### src/rtl/usb_crc_pkg.sv
// Shared types and constants for the USB serial CRC engine.
package usb_crc_pkg;

  typedef enum logic [1:0] {
    ST_IDLE  = 2'd0,
    ST_SHIFT = 2'd1,
    ST_EMIT  = 2'd2,
    ST_DONE  = 2'd3
  } crc_state_t;

  localparam logic [4:0]  CRC5_POLY     = 5'h05;
  localparam logic [4:0]  CRC5_RESIDUE  = 5'h0C;
  localparam logic [15:0] CRC16_POLY    = 16'h8005;
  localparam logic [15:0] CRC16_RESIDUE = 16'h800D;

endpackage

### src/rtl/usb_crc_lfsr.sv
// Remainder register of the serial CRC: preload to all ones, shift one bit per enable.
// r_next is the value the register takes if the current bit_in is shifted in.
module usb_crc_lfsr #(
  parameter int          WIDTH = 16,
  parameter logic [15:0] POLY  = 16'h8005
) (
  input  logic             clk,
  input  logic             rst,
  input  logic             preload,
  input  logic             shift_en,
  input  logic             bit_in,
  output logic [WIDTH-1:0] r_next
);

  localparam logic [WIDTH-1:0] POLY_W = POLY[WIDTH-1:0];

  logic [WIDTH-1:0] r_q;
  logic [WIDTH-1:0] r_d;
  logic             fb_s;

  // Feedback shift and register next-state selection.
  always_comb begin
    fb_s   = r_q[WIDTH-1] ^ bit_in;
    r_next = {r_q[WIDTH-2:0], 1'b0} ^ (fb_s ? POLY_W : {WIDTH{1'b0}});
    if (preload) begin
      r_d = {WIDTH{1'b1}};
    end else if (shift_en) begin
      r_d = r_next;
    end else begin
      r_d = r_q;
    end
  end

  // Remainder register.
  always_ff @(posedge clk) begin
    if (rst) begin
      r_q <= {WIDTH{1'b1}};
    end else begin
      r_q <= r_d;
    end
  end

endmodule

### src/rtl/usb_crc_engine.sv
// Parametrised serial CRC engine (CRC5/CRC16) with length-framed input and serial result.
// Define USB_CRC_CHECK_EN to add check mode (mode_chk / check_ok ports).
module usb_crc_engine
  import usb_crc_pkg::*;
#(
  parameter int          WIDTH   = 16,
  parameter logic [15:0] POLY    = CRC16_POLY,
  parameter logic [15:0] RESIDUE = CRC16_RESIDUE,
  parameter int          LEN_W   = 8
) (
  input  logic             clk,
  input  logic             rst,
  input  logic             start,
  input  logic [LEN_W-1:0] msg_len,
  input  logic             bit_in,
  input  logic             bit_valid,
  output logic             bit_ready,
  output logic             crc_out,
  output logic             crc_valid,
  input  logic             crc_ready,
  output logic [WIDTH-1:0] crc_val,
  output logic             done,
  input  logic             ack,
`ifdef USB_CRC_CHECK_EN
  input  logic             mode_chk,
  output logic             check_ok,
`endif
  output logic             busy
);

  localparam int             IDX_W    = $clog2(WIDTH);
  localparam logic [IDX_W-1:0] IDX_LAST = IDX_W'(WIDTH - 1);

  crc_state_t       state_q, state_d;
  logic [LEN_W-1:0] cnt_q, cnt_d;
  logic [IDX_W-1:0] idx_q, idx_d;
  logic [IDX_W-1:0] bit_sel_s;
  logic [WIDTH-1:0] crc_val_q, crc_val_d;
  logic [WIDTH-1:0] r_next_s;
  logic             preload_s;
  logic             shift_en_s;
  logic             start_acc_s;
  logic             last_bit_s;
  logic             ack_acc_s;
  logic             mode_in_s;
  logic             chk_mode_s;

  usb_crc_lfsr #(
    .WIDTH (WIDTH),
    .POLY  (POLY)
  ) u_lfsr (
    .clk      (clk),
    .rst      (rst),
    .preload  (preload_s),
    .shift_en (shift_en_s),
    .bit_in   (bit_in),
    .r_next   (r_next_s)
  );

  // Control FSM: next state, counters and result latch.
  always_comb begin
    state_d     = state_q;
    cnt_d       = cnt_q;
    idx_d       = idx_q;
    crc_val_d   = crc_val_q;
    preload_s   = 1'b0;
    shift_en_s  = 1'b0;
    start_acc_s = 1'b0;
    last_bit_s  = 1'b0;
    ack_acc_s   = 1'b0;
    case (state_q)
      ST_IDLE: begin
        if (start) begin
          start_acc_s = 1'b1;
          preload_s   = 1'b1;
          cnt_d       = msg_len;
          idx_d       = {IDX_W{1'b0}};
          if (msg_len == {LEN_W{1'b0}}) begin
            // Empty message: result is the complemented preload.
            crc_val_d = {WIDTH{1'b0}};
            state_d   = mode_in_s ? ST_DONE : ST_EMIT;
          end else begin
            state_d = ST_SHIFT;
          end
        end else begin
          state_d = ST_IDLE;
        end
      end
      ST_SHIFT: begin
        if (bit_valid) begin
          shift_en_s = 1'b1;
          if (cnt_q == LEN_W'(1)) begin
            last_bit_s = 1'b1;
            cnt_d      = {LEN_W{1'b0}};
            crc_val_d  = ~r_next_s;
            state_d    = chk_mode_s ? ST_DONE : ST_EMIT;
          end else begin
            cnt_d = cnt_q - LEN_W'(1);
          end
        end else begin
          state_d = ST_SHIFT;
        end
      end
      ST_EMIT: begin
        if (crc_ready) begin
          if (idx_q == IDX_LAST) begin
            state_d = ST_DONE;
          end else begin
            idx_d = idx_q + IDX_W'(1);
          end
        end else begin
          state_d = ST_EMIT;
        end
      end
      ST_DONE: begin
        if (ack) begin
          ack_acc_s = 1'b1;
          state_d   = ST_IDLE;
        end else begin
          state_d = ST_DONE;
        end
      end
      default: begin
        state_d = ST_IDLE;
      end
    endcase
  end

  // FSM state, counters and latched result.
  always_ff @(posedge clk) begin
    if (rst) begin
      state_q   <= ST_IDLE;
      cnt_q     <= {LEN_W{1'b0}};
      idx_q     <= {IDX_W{1'b0}};
      crc_val_q <= {WIDTH{1'b0}};
    end else begin
      state_q   <= state_d;
      cnt_q     <= cnt_d;
      idx_q     <= idx_d;
      crc_val_q <= crc_val_d;
    end
  end

`ifdef USB_CRC_CHECK_EN
  localparam logic [WIDTH-1:0] RES_W = RESIDUE[WIDTH-1:0];

  logic mode_q, mode_d;
  logic check_ok_q, check_ok_d;

  assign mode_in_s  = mode_chk;
  assign chk_mode_s = mode_q;

  // Check-mode capture and residual compare on entry to DONE.
  always_comb begin
    mode_d     = mode_q;
    check_ok_d = check_ok_q;
    if (start_acc_s) begin
      mode_d = mode_chk;
      if (mode_chk && (msg_len == {LEN_W{1'b0}})) begin
        check_ok_d = ({WIDTH{1'b1}} == RES_W);
      end else begin
        check_ok_d = 1'b0;
      end
    end else if (last_bit_s && mode_q) begin
      check_ok_d = (r_next_s == RES_W);
    end else if (ack_acc_s) begin
      check_ok_d = 1'b0;
    end else begin
      check_ok_d = check_ok_q;
    end
  end

  // Check-mode registers.
  always_ff @(posedge clk) begin
    if (rst) begin
      mode_q     <= 1'b0;
      check_ok_q <= 1'b0;
    end else begin
      mode_q     <= mode_d;
      check_ok_q <= check_ok_d;
    end
  end

  assign check_ok = check_ok_q;
`else
  assign mode_in_s  = 1'b0;
  assign chk_mode_s = 1'b0;
`endif

  assign bit_sel_s = IDX_LAST - idx_q;
  assign crc_out   = (state_q == ST_EMIT) ? crc_val_q[bit_sel_s] : 1'b0;
  assign crc_valid = (state_q == ST_EMIT);
  assign bit_ready = (state_q == ST_SHIFT);
  assign done      = (state_q == ST_DONE);
  assign busy      = (state_q != ST_IDLE);
  assign crc_val   = crc_val_q;

endmodule

### config.mk
export PLATFORM = ihp-sg13g2
export DESIGN_NAME = usb_crc_engine
export DESIGN_NICKNAME = d
export VERILOG_FILES = /design/src/rtl/usb_crc_pkg.sv /design/src/rtl/usb_crc_lfsr.sv /design/src/rtl/usb_crc_engine.sv
export SDC_FILE = /design/constraint.sdc
export NUM_CORES = 1
export LEC_CHECK = 0
export BUFFER_PORTS_ARGS = -buffer_cell sg13g2_buf_2
export CAP_MARGIN = 20
export CORE_ASPECT_RATIO = 1.25
export CORE_UTILIZATION = 58
export DETAILED_ROUTE_END_ITERATION = 16
export HOLD_SLACK_MARGIN = 0.02
export PLACE_DENSITY = 0.91
export SYNTH_ARGS = -nofsm -noshare
export SYNTH_HDL_FRONTEND = slang
export SYNTH_SLANG_ARGS = --single-unit
### constraint.sdc
create_clock -name clk -period 1.29 [get_ports clk]
set_input_delay 0.0645 -clock clk [delete_from_list [all_inputs] [get_ports clk]]
set_output_delay 0.0645 -clock clk [all_outputs]
set_load 0.03 [all_outputs]
# Yosys cells after proc, flatten, opt, wreduce, memory -nomap -nowiden
# Cells that the tools add are included.
[totals]
in_bits = 15
latch_bits = 0
mem_bits_rw = 0
mem_count = 0
romBits = 0
regBits = 46
word_cells = 64
output_inout_bits = 21
[classes]
order_cmp = 1
eq_ne = 13
add_sub_neg = 3
n_shift = 0
mul = 0
div = 0
n_bitwise = 3
n_reduce_logical = 10
muxes = 29
[ops]
columns = ["op", "count"]
rows = [
  ["16-bit two-way mux", 5],
  ["16-bit one-hot mux with 2 select lines", 1],
  ["8-bit two-way mux", 3],
  ["16-bit inverter", 1],
  ["8-bit one-hot mux with 2 select lines", 1],
  ["16-bit bitwise XOR", 1],
  ["2-bit two-way mux", 7],
  ["4-bit two-way mux", 3],
  ["8-bit by 1-bit equality test with 1-bit output (second input constant)", 1],
  ["8-bit logical NOT", 1],
  ["2-bit inequality test (second input constant)", 4],
  ["2-bit one-hot mux with 4 select lines", 1],
  ["4-bit one-hot mux with 2 select lines", 1],
  ["8-bit by 1-bit subtractor with 8-bit output (second input constant)", 1],
  ["1-bit two-way mux", 6],
  ["3-bit by 2-bit inequality test with 1-bit output (second input constant)", 2],
  ["2-bit nonzero test", 3],
  ["4-bit by 5-bit < comparator with 1-bit output (second input constant)", 1],
  ["5-bit AND reduction", 1],
  ["4-bit by 1-bit adder with 4-bit output (second input constant)", 1],
  ["1-bit binary-select mux with 4-bit select", 1],
  ["2-bit equality test (second input constant)", 2],
  ["4-bit equality test (second input constant)", 1],
  ["2-bit by 1-bit inequality test with 1-bit output (second input constant)", 2],
  ["8 further kinds", 8],
]

# Depth between registers and ports, before layout
# Gate-level depths: netlist of run 1.
[depth]
ltp_word = 7
ltp_mapped = 8
mapped_depth_nobuf = 5

# Modules after synthesis
# A second synthesis of run 1 with hierarchy kept.
[unflattened]
cells_unflattened = 298
hier_area_um2 = 4829.8
[by_module_without_submodules]
columns = ["module", "area_per_inst_um2", "n_inst", "cells_per_inst", "seq_area_each_um2"]
rows = [
  ["usb_crc_engine", 3429.1, 1, 208, 1469.7],
  ["usb_crc_lfsr", 1400.7, 1, 90, 783.8],
]

# Worst setup path after synthesis of run 1
# No wires, ideal clock.
[synth_timing]
path_kind = "register to register"
start = "reg cnt_q[2]"
end = "reg crc_val_q[10], in the netlist crc_val[10]"
synth_period_minus_slack_ns = 1.166
arrival_time_ns = 1.044
setup_time_ns = 0.122
path_stages_with_launch = 7
required_ns = 1.168
path_slack_ns = 0.124
n_path_buf = 2
path_cell_list = "dfrbpq_1 nor4_2 nand4_1 o21ai_1 buf_8 buf_16 mux2_1"
[synth_via]
elab_chain_cells = 3
[synth_lines]
columns = ["item", "line", "text"]
rows = [
  ["start, declared", "usb_crc_engine.sv:35", "logic [LEN_W-1:0] cnt_q, cnt_d;"],
  ["start signal, assigned", "usb_crc_engine.sv:133", "cnt_q <= {LEN_W{1'b0}};"],
  ["start signal, assigned", "usb_crc_engine.sv:138", "cnt_q <= cnt_d;"],
  ["8-bit by 1-bit equality test with 1-bit output", "usb_crc_engine.sv:92", "if (cnt_q == LEN_W'(1)) begin"],
  ["2-bit by 1-bit inequality test with 1-bit output (no source line)", "--", ""],
  ["5-bit AND reduction (no source line)", "--", ""],
  ["end signal, assigned", "usb_crc_engine.sv:135", "crc_val_q <= {WIDTH{1'b0}};"],
  ["end signal, assigned", "usb_crc_engine.sv:140", "crc_val_q <= crc_val_d;"],
  ["end, declared", "usb_crc_engine.sv:38", "logic [WIDTH-1:0] crc_val_q, crc_val_d;"],
]
# No other way between the ends.
# A chain may end at the register's enable or synchronous reset.

# Final worst setup path of run 1
[layout_timing]
start = "reg cnt_q[5]"
end = "reg crc_val_q[3], in the netlist crc_val[3]"
# Same word-level chain as after synthesis.

==> results.txt, run 1 <==
outcome: finished, final reports clean
Die W: 115 um
number of global-route vias before repair: 2,200
WP data required: 1.40 ns
gr ovfl total: 0
TritonCTS Buffers: 9
unrepaired setup endpoints after global routing: yes
fmax: 0.832 GHz
worst-path cell chain: nor4_2 > nand4_1 > o21ai_1 > buf_4 > buf_1 > mux2_2
core area: 7880 um^2
Longest Clk Path Bufs: 2
crit-path max FO: 6
H-tree level count: 3
Rel. slew slack: 87.1%
FF-to-FF setup slack: 0.09 ns
Final Wtd Congestion: 0.489
initial antenna violation count: 0
max incr delay on CP: 0.20 ns
drt drc: 0
Arrival @ worst endpoint: 1.31 ns
Die H: 136 um
Synth warnings: 1
via count: 2,218
post-synthesis cell count: 283
Finished Core Util: 70.6%
final setup fails: 0
CTS tree: done
Routed WL: 8.22 mm
Tmin final: 1.20 ns
Boundary Pins: 36
PD cells: 523 nW/um^2
crit path launch type: flip-flop
Pwr Total: 0.00291 W
mean post-synth cell area: 16.6 um^2
Initial Utilization: 59.6%
Layout area overhead: 18.4%
area of the mapped netlist: 4700 um^2
Max Clock Skew: 0.00566 ns
worst vdd rail ir drop: 7.82 mV
post-route setup TNS: 0 ns
Pre-antenna DRT Iters: 4
Lkg Pwr: 177 nW
Detailed Place HPWL: 6.61 mm
register area share after synthesis: 48.0%
full die area: 15,700 um^2
Hold WC Path Type: in2reg
Root Buffer: buf_4
FF+latch count, synth: 46
Rows: 26
Nets: 403
IO Port Bufs: 35
Hold Violations, Final: 0
cts-stage hold buffer count: 0
Worst-Margin Slew: 0.323 ns
Reg clk slew, reported paths: 0.05 ns
Starting DRT DRC Count: 189
first-pass GRT wire length: 13.5 mm
max-fanout violation count: 0
Tapcells: 0
CTS Sinks: 46
post-synth cell types: 32
clock insertion delay at the later pin of the skew report: 0.23 ns
wire per inst: 21.2 um
crit path kind: reg2reg
largest net degree at the start of global routing: 9
global-route usage over all layers: 7.58%
diode count: 0
ratio of cells with drive above 1 in the final layout: 15.2%
Antenna Nets Post-Route: 0
Crit-path slowest cell: dfrbpq_1
Final period util: 93.2%
max-cap check violation count: 0
Avg Vias per Cell: 5.72
CP Capture Type: flip-flop
Max Slew Vio Count: 0
[final timing paths]
kind / depth (start not counted) / end / startpoint
worst min-delay path: 3 / cnt_q[0] / msg_len[0]
worst max register to register: 6 / crc_val[3] / cnt_q[5]
worst min register to register: 2 / u_lfsr.r_q[10] / u_lfsr.r_q[9]
worst max-delay path: 6 / crc_val[3] / cnt_q[5]
[cell usage after synthesis]
master    instances  area [um^2]
dfrbpq_1         46         2250
nand2_1          41          298
nor2b_1          21          191
nor3_1           19          172
nand3_1          18          163
a21oi_1          15          136
o21ai_1          15          136
buf_1            14          102
mux2_1           14          254
and2_1           10         90.7
nor2_1            9         65.3
inv_1             8         43.5
nand2b_1          7         63.5
mux2_2            6          120
a221oi_1          5         72.6
nand4_1           5         54.4
buf_2             4         36.3
xor2_1            4         58.1
a22oi_1           3         32.5
a21o_1            2         25.4
and4_1            2         29.0
buf_8             2         47.2
mux4_1            2         76.2
nor4_1            2         21.8
xnor2_1           2         29.0
and3_1            1         12.7
buf_16            1         45.4
nand3b_1          1         12.7
nor4_2            1         21.8
or3_1             1         12.7
or4_1             1         14.5
tiehi             1         7.26
[worst max-delay path, delay by kind of cell, from the launching register on]
family | cells | cell delay (ns)
flip-flops | 1 | 0.20
AO/OA/AOI/OAI | 1 | 0.13
buffers and inverters | 2 | 0.24
AND/OR/NAND/NOR | 2 | 0.32
multiplexers | 1 | 0.19
[per-stage QoR]
step                hold WS [ns]  instance area, um^2  instances  setup WS (ns)
finish                    0.0815                 5560        388         0.0881
global route              0.0825                 5560        388       -0.00878
CTS                       0.0764                 5490        383         0.0169
detailed placement         0.319                 5350        372         0.0650
global placement           0.308                 5350        372         0.0953
floorplan                  0.214                 5020        328          0.124
[timing repair]
action	4_1_cts	5_1_grt
gates resized for setup	0	6
endpoints found under the setup margin	0	12
setup buffers	0	5
[flip-flops by register name, indices dropped and copies added, names as in the netlist]
signal	flops
cnt_q	8
crc_val	16
idx_q	4
state_q	2
u_lfsr.r_q	16
[power breakdown]
group	internal (W)	switching, W	total [W]
registers	0.00194	0.0000372	0.00198
logic	0.000140	0.000222	0.000362
clock network	0.000261	0.000303	0.000564
total	0.00234	0.000562	0.00291
[cells by family after synthesis]
kind of cell	synth area share (%)
AO/OA/AOI/OAI	8.57
XOR/XNOR	1.85
buffers and inverters	5.83
flip-flops	48.0
multiplexers	9.58
other	0.155
AND/OR/NAND/NOR	26.0
[placed cells by master, fill, tap and decap left out, types with 3 or more instances in the layout]
| master | count |
|---|---|
| o21ai_1 | 15 |
| nand2b_1 | 7 |
| a22oi_1 | 3 |
| nor3_1 | 18 |
| buf_2 | 37 |
| a221oi_1 | 5 |
| buf_4 | 10 |
| mux2_1 | 14 |
| and2_1 | 10 |
| a21oi_1 | 15 |
| xor2_1 | 4 |
| nand4_1 | 5 |
| inv_1 | 10 |
| nand3_1 | 18 |
| mux2_2 | 6 |
| dfrbpq_1 | 44 |
| buf_1 | 30 |
| nand2_1 | 41 |
| tiehi | 46 |
| nor2b_1 | 21 |
| nor2_1 | 9 |
[per-layer routing]
| metal | share of wire (%) | track usage, % | routed length, um | vias up |
|---|---|---|---|---|
| Metal3 | 39 | 10.2 | 3210 | 57 |
| Metal5 | 0 | 0 | 0 | - |
| Metal2 | 57 | 22.1 | 4690 | 976 |
| Metal4 | 3.8 | 0 | 313 | 0 |
| Metal1 | - | - | - | 1185 |
[area by class of cell]
class,instances,area [um^2]
Clock buffer,9,131
Clock inverter,2,10.9
Fill cell,355,2320
Inverter,8,43.5
Multi-Input combinational cell,207,2170
Sequential cell,46,2260
Tie cell,46,334
Timing Repair Buffer,70,615
(Power assumes the default switching activity.)
==> inputs of run 2 (changes only) <==
--- a/config.mk
+++ b/config.mk
@@ -8,10 +8,11 @@
 export BUFFER_PORTS_ARGS = -buffer_cell sg13g2_buf_2
 export CAP_MARGIN = 20
 export CORE_ASPECT_RATIO = 1.25
-export CORE_UTILIZATION = 58
+export CORE_UTILIZATION = 60
 export DETAILED_ROUTE_END_ITERATION = 16
 export HOLD_SLACK_MARGIN = 0.02
-export PLACE_DENSITY = 0.91
+export PLACE_DENSITY = 0.93
 export SYNTH_ARGS = -nofsm -noshare
 export SYNTH_HDL_FRONTEND = slang
+export SYNTH_HIERARCHICAL = 1
 export SYNTH_SLANG_ARGS = --single-unit
==> constraint.sdc (replaced) <==
create_clock -name clk -period 1.55 [get_ports clk]
set_input_delay 0.0775 -clock clk [delete_from_list [all_inputs] [get_ports clk]]
set_output_delay 0.0775 -clock clk [all_outputs]
set_load 0.03 [all_outputs]
==> run 2 against run 1 <==
Against the previous run:
- largest cell class unchanged
- synthesized cell count up 5.3%
- setup slack better by 0.017 ns
- area after synthesis up 2.8%
- maximum frequency down 17%
==> results.txt, run 2 <==
outcome: finished, final reports clean (unchanged)
diode count: 0 (unchanged)
Pre-antenna DRT Iters: 4 (unchanged)
Crit path max-delay family: simple AND/OR/NAND/NOR gates (unchanged)
Critical R2R Launch: cnt_q[4] (was cnt_q[5])
commonest non-fill, non-tap cells in the layout: dfrbpq_1 (46), tiehi (46), buf_2 (38), nand2_1 (37), buf_1 (26) (was tiehi (46), dfrbpq_1 (44), nand2_1 (41), buf_2 (37), buf_1 (30))
max incr delay on CP: 0.24 ns (was 0.20 ns)
final instance area: 5510 um^2 (was 5560 um^2)
worst-path cell chain: nor4_2 > nand4_1 > o21ai_1 > buf_2 > buf_2 > mux2_1 (was nor4_2 > nand4_1 > o21ai_1 > buf_4 > buf_1 > mux2_2)
Synth warnings: 4 (was 1)
post-synthesis cell count: 298 (was 283)
PD cells: 447 nW/um^2 (was 523 nW/um^2)
Placement Setup Slack: 0.0881 ns (was 0.0650 ns)
synth cell count leaders: dfrbpq_1 (46), nand2_1 (37), buf_1 (28) (was dfrbpq_1 (46), nand2_1 (41), nor2b_1 (21))
Post-CTS Setup Inserts: 0 (unchanged)
CP Capture Type: flip-flop (unchanged)
CTS resizes: 0 (unchanged)
largest family of logic cells by synthesized area: simple AND/OR/NAND/NOR gates (unchanged)
Final Wtd Congestion: 0.497 (was 0.489)
Hold Violations, Final: 0 (unchanged)
max-fanout violation count: 0 (unchanged)
gr ovfl total: 0 (unchanged)
Reg clk slew, reported paths: 0.04 ns (was 0.05 ns)
Longest Clk Path Bufs: 2 (unchanged)
clock insertion delay at the later pin of the skew report: 0.22 ns (was 0.23 ns)
fmax: 0.692 GHz (was 0.832 GHz)
mux cell area share after synthesis: 11.6% (was 9.58%)
Initial Utilization: 61.7% (was 59.6%)
post-synthesis xor/xnor area fraction: 1.50% (was 1.85%)
wire per inst: 21.6 um (was 21.2 um)
IO Port Bufs: 35 (unchanged)
Lkg Pwr: 175 nW (was 177 nW)
Nets: 398 (was 403)
post-synth top area share: 46.7% (was 48.0%)
mean post-synth cell area: 16.2 um^2 (was 16.6 um^2)
crit path launch type: flip-flop (unchanged)
largest net degree at the start of global routing: 9 (unchanged)
register area share after synthesis: 46.7% (was 48.0%)
Worst-Margin Slew: 0.435 ns (was 0.323 ns)
max-cap check violation count: 0 (unchanged)
core area: 7830 um^2 (was 7880 um^2)
FF+latch count, synth: 46 (unchanged)
final worst slack: 0.105 ns (was 0.0881 ns)
final setup fails: 0 (unchanged)
Max Clock Skew: 0.00521 ns (was 0.00566 ns)
TritonCTS Buffers: 9 (unchanged)
Die W: 115 um (about the same)
Max Slew Vio Count: 0 (unchanged)
area of the mapped netlist: 4830 um^2 (was 4700 um^2)
Cell Count Post-Placement: 371 (was 372)
simple-gate share of the synthesized area: 23.0% (was 26.0%)
via count: 2,209 (was 2,218)
initial antenna violation count: 0 (unchanged)
Crit-path slowest cell: nor4_2 (was dfrbpq_1)
Detailed Place HPWL: 6.61 mm (about the same)
Avg Vias per Cell: 5.77 (was 5.72)
CTS tree: done (unchanged)
Routed WL: 8.26 mm (was 8.22 mm)
Post-Layout Cell Count: 383 (was 388)
Hold WC Path Type: in2reg (unchanged)
CP most frequent cell: buf_2
Post-synth top flop: dfrbpq_1 (unchanged)
full die area: 15,600 um^2 (was 15,700 um^2)
ratio of cells with drive above 1 in the final layout: 14.6% (was 15.2%)
Rows: 26 (unchanged)
worst vdd rail ir drop: 5.11 mV (was 7.82 mV)
Fillers: 364 (was 355)
Arrival @ worst endpoint: 1.55 ns (was 1.31 ns)
Compound-Gate Fraction of Synth Area: 9.16% (was 8.57%)
Tmin final: 1.44 ns (was 1.20 ns)
Hold Startpoint: msg_len[0] (unchanged)
crit path launch: cnt_q[4] (was cnt_q[5])
number of global-route vias before repair: 2,135 (was 2,200)
WP data required: 1.65 ns (was 1.40 ns)
Yosys top cell by area: dfrbpq_1 (unchanged)
crit path kind: reg2reg (unchanged)
Pwr Total: 0.00246 W (was 0.00291 W)
Die H: 135 um (was 136 um)
global-route usage over all layers: 7.68% (was 7.58%)
crit-path max FO: 8 (was 6)
drt drc: 0 (unchanged)
Boundary Pins: 36 (unchanged)
first-pass GRT wire length: 13.3 mm (was 13.5 mm)
Antenna Nets Post-Route: 0 (unchanged)
Rel. slew slack: 82.7% (was 87.1%)
Starting DRT DRC Count: 113 (was 189)
post-synth cell types: 31 (was 32)
Cell Area, Placed: 5360 um^2 (was 5350 um^2)
WP buf/inv: 2 (unchanged)
cts-stage hold buffer count: 0 (unchanged)
Layout area overhead: 14.1% (was 18.4%)
Final period util: 93.2% (about the same)
most common cell in the netlist: dfrbpq_1 (unchanged)
Tapcells: 0 (unchanged)
H-tree level count: 3 (unchanged)
top cells by area, synth: dfrbpq_1 (47%), mux2_1 (7.5%), nand2_1 (5.6%) (was dfrbpq_1 (48%), nand2_1 (6.3%), mux2_1 (5.4%))
CTS Sinks: 46 (unchanged)
Root Buffer: buf_4 (unchanged)
Finished Core Util: 70.4% (was 70.6%)
[run 2: stage by stage]
stage          setup TNS (ns)  hold WS (ns)
2_1_floorplan               0         0.209
3_3_place_gp                0         0.299
3_5_place_dp                0         0.300
4_1_cts                     0        0.0775
5_1_grt               -0.0410        0.0619
6_report                    0        0.0924
[run 2: final timing paths]
check          endpoint  slack (ns)  depth (start not counted)
max          crc_val[1]        0.11                          6
min            cnt_q[0]        0.09                          3
max reg2reg  crc_val[1]        0.11                          6
min reg2reg    cnt_q[7]        0.32                          2
[run 2: cells by family after synthesis]
family / Yosys count
simple gates: 128
other cells: 2
mux: 28
flops: 46
compound gates: 44
buf+inv: 45
xor+xnor: 5
[run 2: area by class of cell]
class	count	area, um^2	share of cell area [%]
Tie cell	46	334	6.06
Multi-Input combinational cell	205	2190	39.7
Inverter	11	61.7	1.12
Sequential cell	46	2250	40.9
Clock inverter	2	10.9	0.198
Clock buffer	9	131	2.37
Timing Repair Buffer	64	533	9.68
[run 2: report_power, final]
| group | total, W | switching [W] | internal [W] |
|---|---|---|---|
| clock network | 0.000465 | 0.000248 | 0.000217 |
| logic | 0.000336 | 0.000213 | 0.000123 |
| registers | 0.00166 | 0.0000350 | 0.00163 |
| total | 0.00246 | 0.000496 | 0.00197 |
[run 2: metal layers]
metal   GRT usage [%]  wire length, um
Metal5              0                0
Metal4              0              394
Metal3           10.1             3170
Metal2           22.7             4700
[run 2: worst reg2reg max path: stages (launching register included)]
cell      delay, ns
dfrbpq_1       0.21
nor4_2         0.24
nand4_1        0.20
o21ai_1        0.16
buf_2          0.16
buf_2          0.16
mux2_1         0.19
==> inputs of run 3 (changes only) <==
--- a/config.mk
+++ b/config.mk
@@ -7,11 +7,13 @@
 export LEC_CHECK = 0
 export BUFFER_PORTS_ARGS = -buffer_cell sg13g2_buf_2
 export CAP_MARGIN = 20
+export CELL_PAD_IN_SITES_DETAIL_PLACEMENT = 1
+export CELL_PAD_IN_SITES_GLOBAL_PLACEMENT = 1
 export CORE_ASPECT_RATIO = 1.25
-export CORE_UTILIZATION = 60
+export CORE_UTILIZATION = 50
 export DETAILED_ROUTE_END_ITERATION = 16
 export HOLD_SLACK_MARGIN = 0.02
-export PLACE_DENSITY = 0.93
+export PLACE_DENSITY = 0.95
 export SYNTH_ARGS = -nofsm -noshare
 export SYNTH_HDL_FRONTEND = slang
 export SYNTH_HIERARCHICAL = 1
==> run 3 against run 2 <==
Against the previous run:
- global-route usage is 0.17 points lower
- non-clock buffer count is 2 lower
- utilization is 11 points lower
- first-iteration DRC count is 20% lower
- total power is 0.84% higher
- maximum frequency is 0.27% lower
- die area is 14% higher
- via count is 0.77% lower
- setup slack worse by 0.0039 ns
- clock power is 3% higher
- register-to-register slack better by 0.03 ns
- critical endpoint is now crc_out
==> results.txt, run 3 (synthesis results as in run 2) <==
outcome: finished, final reports clean (unchanged)
cts-stage hold buffer count: 0 (unchanged)
Metal3 routed WL: 3.58 mm (was 3.17 mm)
CTS Sinks: 46 (unchanged)
Max Clock Skew: 0.00572 ns (was 0.00521 ns)
max-fanout violation count: 0 (unchanged)
initial antenna violation count: 0 (unchanged)
ratio of cells with drive above 1 in the final layout: 14.7% (was 14.6%)
Hold WS: 0.0774 ns (was 0.0924 ns)
Longest Clk Path Bufs: 2 (unchanged)
Pre-antenna DRT Iters: 4 (unchanged)
Hold Startpoint: start (was msg_len[0])
full die area: 17,800 um^2 (was 15,600 um^2)
CP Capture Type: output port (was flip-flop)
Nets: 396 (was 398)
gr ovfl total: 0 (unchanged)
Die H: 145 um (was 135 um)
Boundary Pins: 36 (unchanged)
crit path kind: reg2out (was reg2reg)
Critical R2R Launch: cnt_q[4] (unchanged)
Metal4 wire len: 190 um (was 394 um)
worst vdd rail ir drop: 2.69 mV (was 5.11 mV)
Multi-input gate area: 2190 um^2 (unchanged)
Arrival @ worst endpoint: 1.37 ns (was 1.55 ns)
Rows: 28 (was 26)
Root Buffer: buf_4 (unchanged)
Antenna Nets Post-Route: 0 (unchanged)
RR Endpoint: crc_val[13] (was crc_val[1])
core area: 9250 um^2 (was 7830 um^2)
Hold WC Path Type: in2reg (unchanged)
Routed WL: 9.29 mm (was 8.26 mm)
final setup fails: 0 (unchanged)
Initial Utilization: 52.2% (was 61.7%)
Rel. slew slack: 80.8% (was 82.7%)
Starting DRT DRC Count: 90 (was 113)
WHS Endpoint: state_q[1] (was cnt_q[0])
Final Wtd Congestion: 0.508 (was 0.497)
max-cap check violation count: 0 (unchanged)
crit-path max FO: 7 (was 8)
drt drc: 0 (unchanged)
wire per inst: 24.4 um (was 21.6 um)
global-route usage over all layers: 7.50% (was 7.68%)
Hold Violations, Final: 0 (unchanged)
Worst-Margin Slew: 0.482 ns (was 0.435 ns)
IO Port Bufs: 35 (unchanged)
largest net degree at the start of global routing: 9 (unchanged)
Layout area overhead: 13.9% (was 14.1%)
fmax: 0.690 GHz (was 0.692 GHz)
post-route setup TNS: 0 ns (unchanged)
Tmin final: 1.45 ns (was 1.44 ns)
Tapcells: 0 (unchanged)
Lkg Pwr: 211 nW (was 175 nW)
Reg clk slew, reported paths: 0.05 ns (was 0.04 ns)
crit path launch type: flip-flop (unchanged)
Final period util: 93.5% (was 93.2%)
FF-to-FF setup slack: 0.14 ns (was 0.11 ns)
clock insertion delay at the later pin of the skew report: 0.23 ns (was 0.22 ns)
commonest non-fill, non-tap cells in the layout: dfrbpq_1 (46), tiehi (46), nand2_1 (37), buf_2 (37), buf_1 (24) (was dfrbpq_1 (46), tiehi (46), buf_2 (38), nand2_1 (37), buf_1 (26))
R2R cell count: 6 (unchanged)
Metal2 WL: 5.53 mm (was 4.70 mm)
unrepaired setup endpoints after global routing: no
FF+latch area: 2250 um^2 (unchanged)
number of global-route vias before repair: 2,360 (was 2,135)
first-pass GRT wire length: 15.4 mm (was 13.3 mm)
CTS tree: done (unchanged)
Die W: 123 um (was 115 um)
WP data required: 1.47 ns (was 1.65 ns)
Max Slew Vio Count: 0 (unchanged)
PD cells: 452 nW/um^2 (was 447 nW/um^2)
via count: 2,192 (was 2,209)
Detailed Place HPWL: 7.32 mm (was 6.61 mm)
Avg Vias per Cell: 5.75 (was 5.77)
Hold Crit Depth: 3 (unchanged)
diode count: 0 (unchanged)
Fillers: 668 (was 364)
H-tree level count: 3 (unchanged)
TritonCTS Buffers: 9 (unchanged)
-- run 3: changes by cell type in the layout (fill, tap and decap cells not counted) --
| cell | before | now |
|---|---|---|
| buf_4 | 9 | 10 |
| buf_2 | 38 | 37 |
| buf_1 | 26 | 24 |
-- run 3: worst max path at each step --
stage | to | startpoint | slack, ns | cells past startpoint
2_1_floorplan | crc_val[0] | cnt_q[3] | 0.35 | 6
3_3_place_gp | crc_val[4] | cnt_q[3] | 0.17 | 6
3_5_place_dp | crc_val[7] | cnt_q[3] | 0.03 | 6
4_1_cts | crc_val[7] | cnt_q[3] | 0.01 | 6
5_1_grt | crc_val[13] | cnt_q[4] | 0.003 | 6
6_report | crc_out | idx_q[2] | 0.10 | 6
-- run 3: per-stage QoR --
step	power (W)	utilization (%)	setup WS (ns)	instance area, um^2	std cells
2_1_floorplan	0.00193	-	0.353	5150	342
3_3_place_gp	0.00200	57.8	0.167	5350	369
3_5_place_dp	0.00202	57.8	0.0280	5350	369
4_1_cts	0.00249	59.3	0.0132	5490	380
5_1_grt	0.00259	59.5	0.00269	5500	381
6_report	0.00248	59.5	0.101	5500	381
-- run 3: layout make-up --
class / count / area share [%]
Clock inverter: 2 / 0.198
Tie cell: 46 / 6.07
Inverter: 11 / 1.12
Clock buffer: 9 / 2.37
Timing Repair Buffer: 62 / 9.53
Multi-Input combinational cell: 205 / 39.7
Sequential cell: 46 / 41.0
-- run 3: repair_timing --
action	in CTS	in global routing
setup buffers	0	1
endpoints found under the setup margin	0	12
resized for setup	0	2
-- run 3: layer usage --
layer	vias to the layer above	track usage (%)	share of wire, %
Metal1	1167	-	-
Metal2	992	21.2	59
Metal3	33	10.2	38
Metal4	0	0.105	2.0
Metal5	-	0	0
-- run 3: where the power goes --
| group | switching [W] | internal, W | total (W) |
|---|---|---|---|
| Sequential | 0.0000356 | 0.00163 | 0.00166 |
| Clock | 0.000261 | 0.000217 | 0.000479 |
| Combinational | 0.000221 | 0.000122 | 0.000343 |
| Total | 0.000518 | 0.00197 | 0.00248 |
-- run 3: worst max-delay path, cell delays in order, from the launching register on --
cell,delay [ns]
dfrbpq_1,0.29
buf_2,0.18
mux2_1,0.18
mux4_1,0.19
mux2_1,0.12
and2_1,0.08
buf_2,0.10
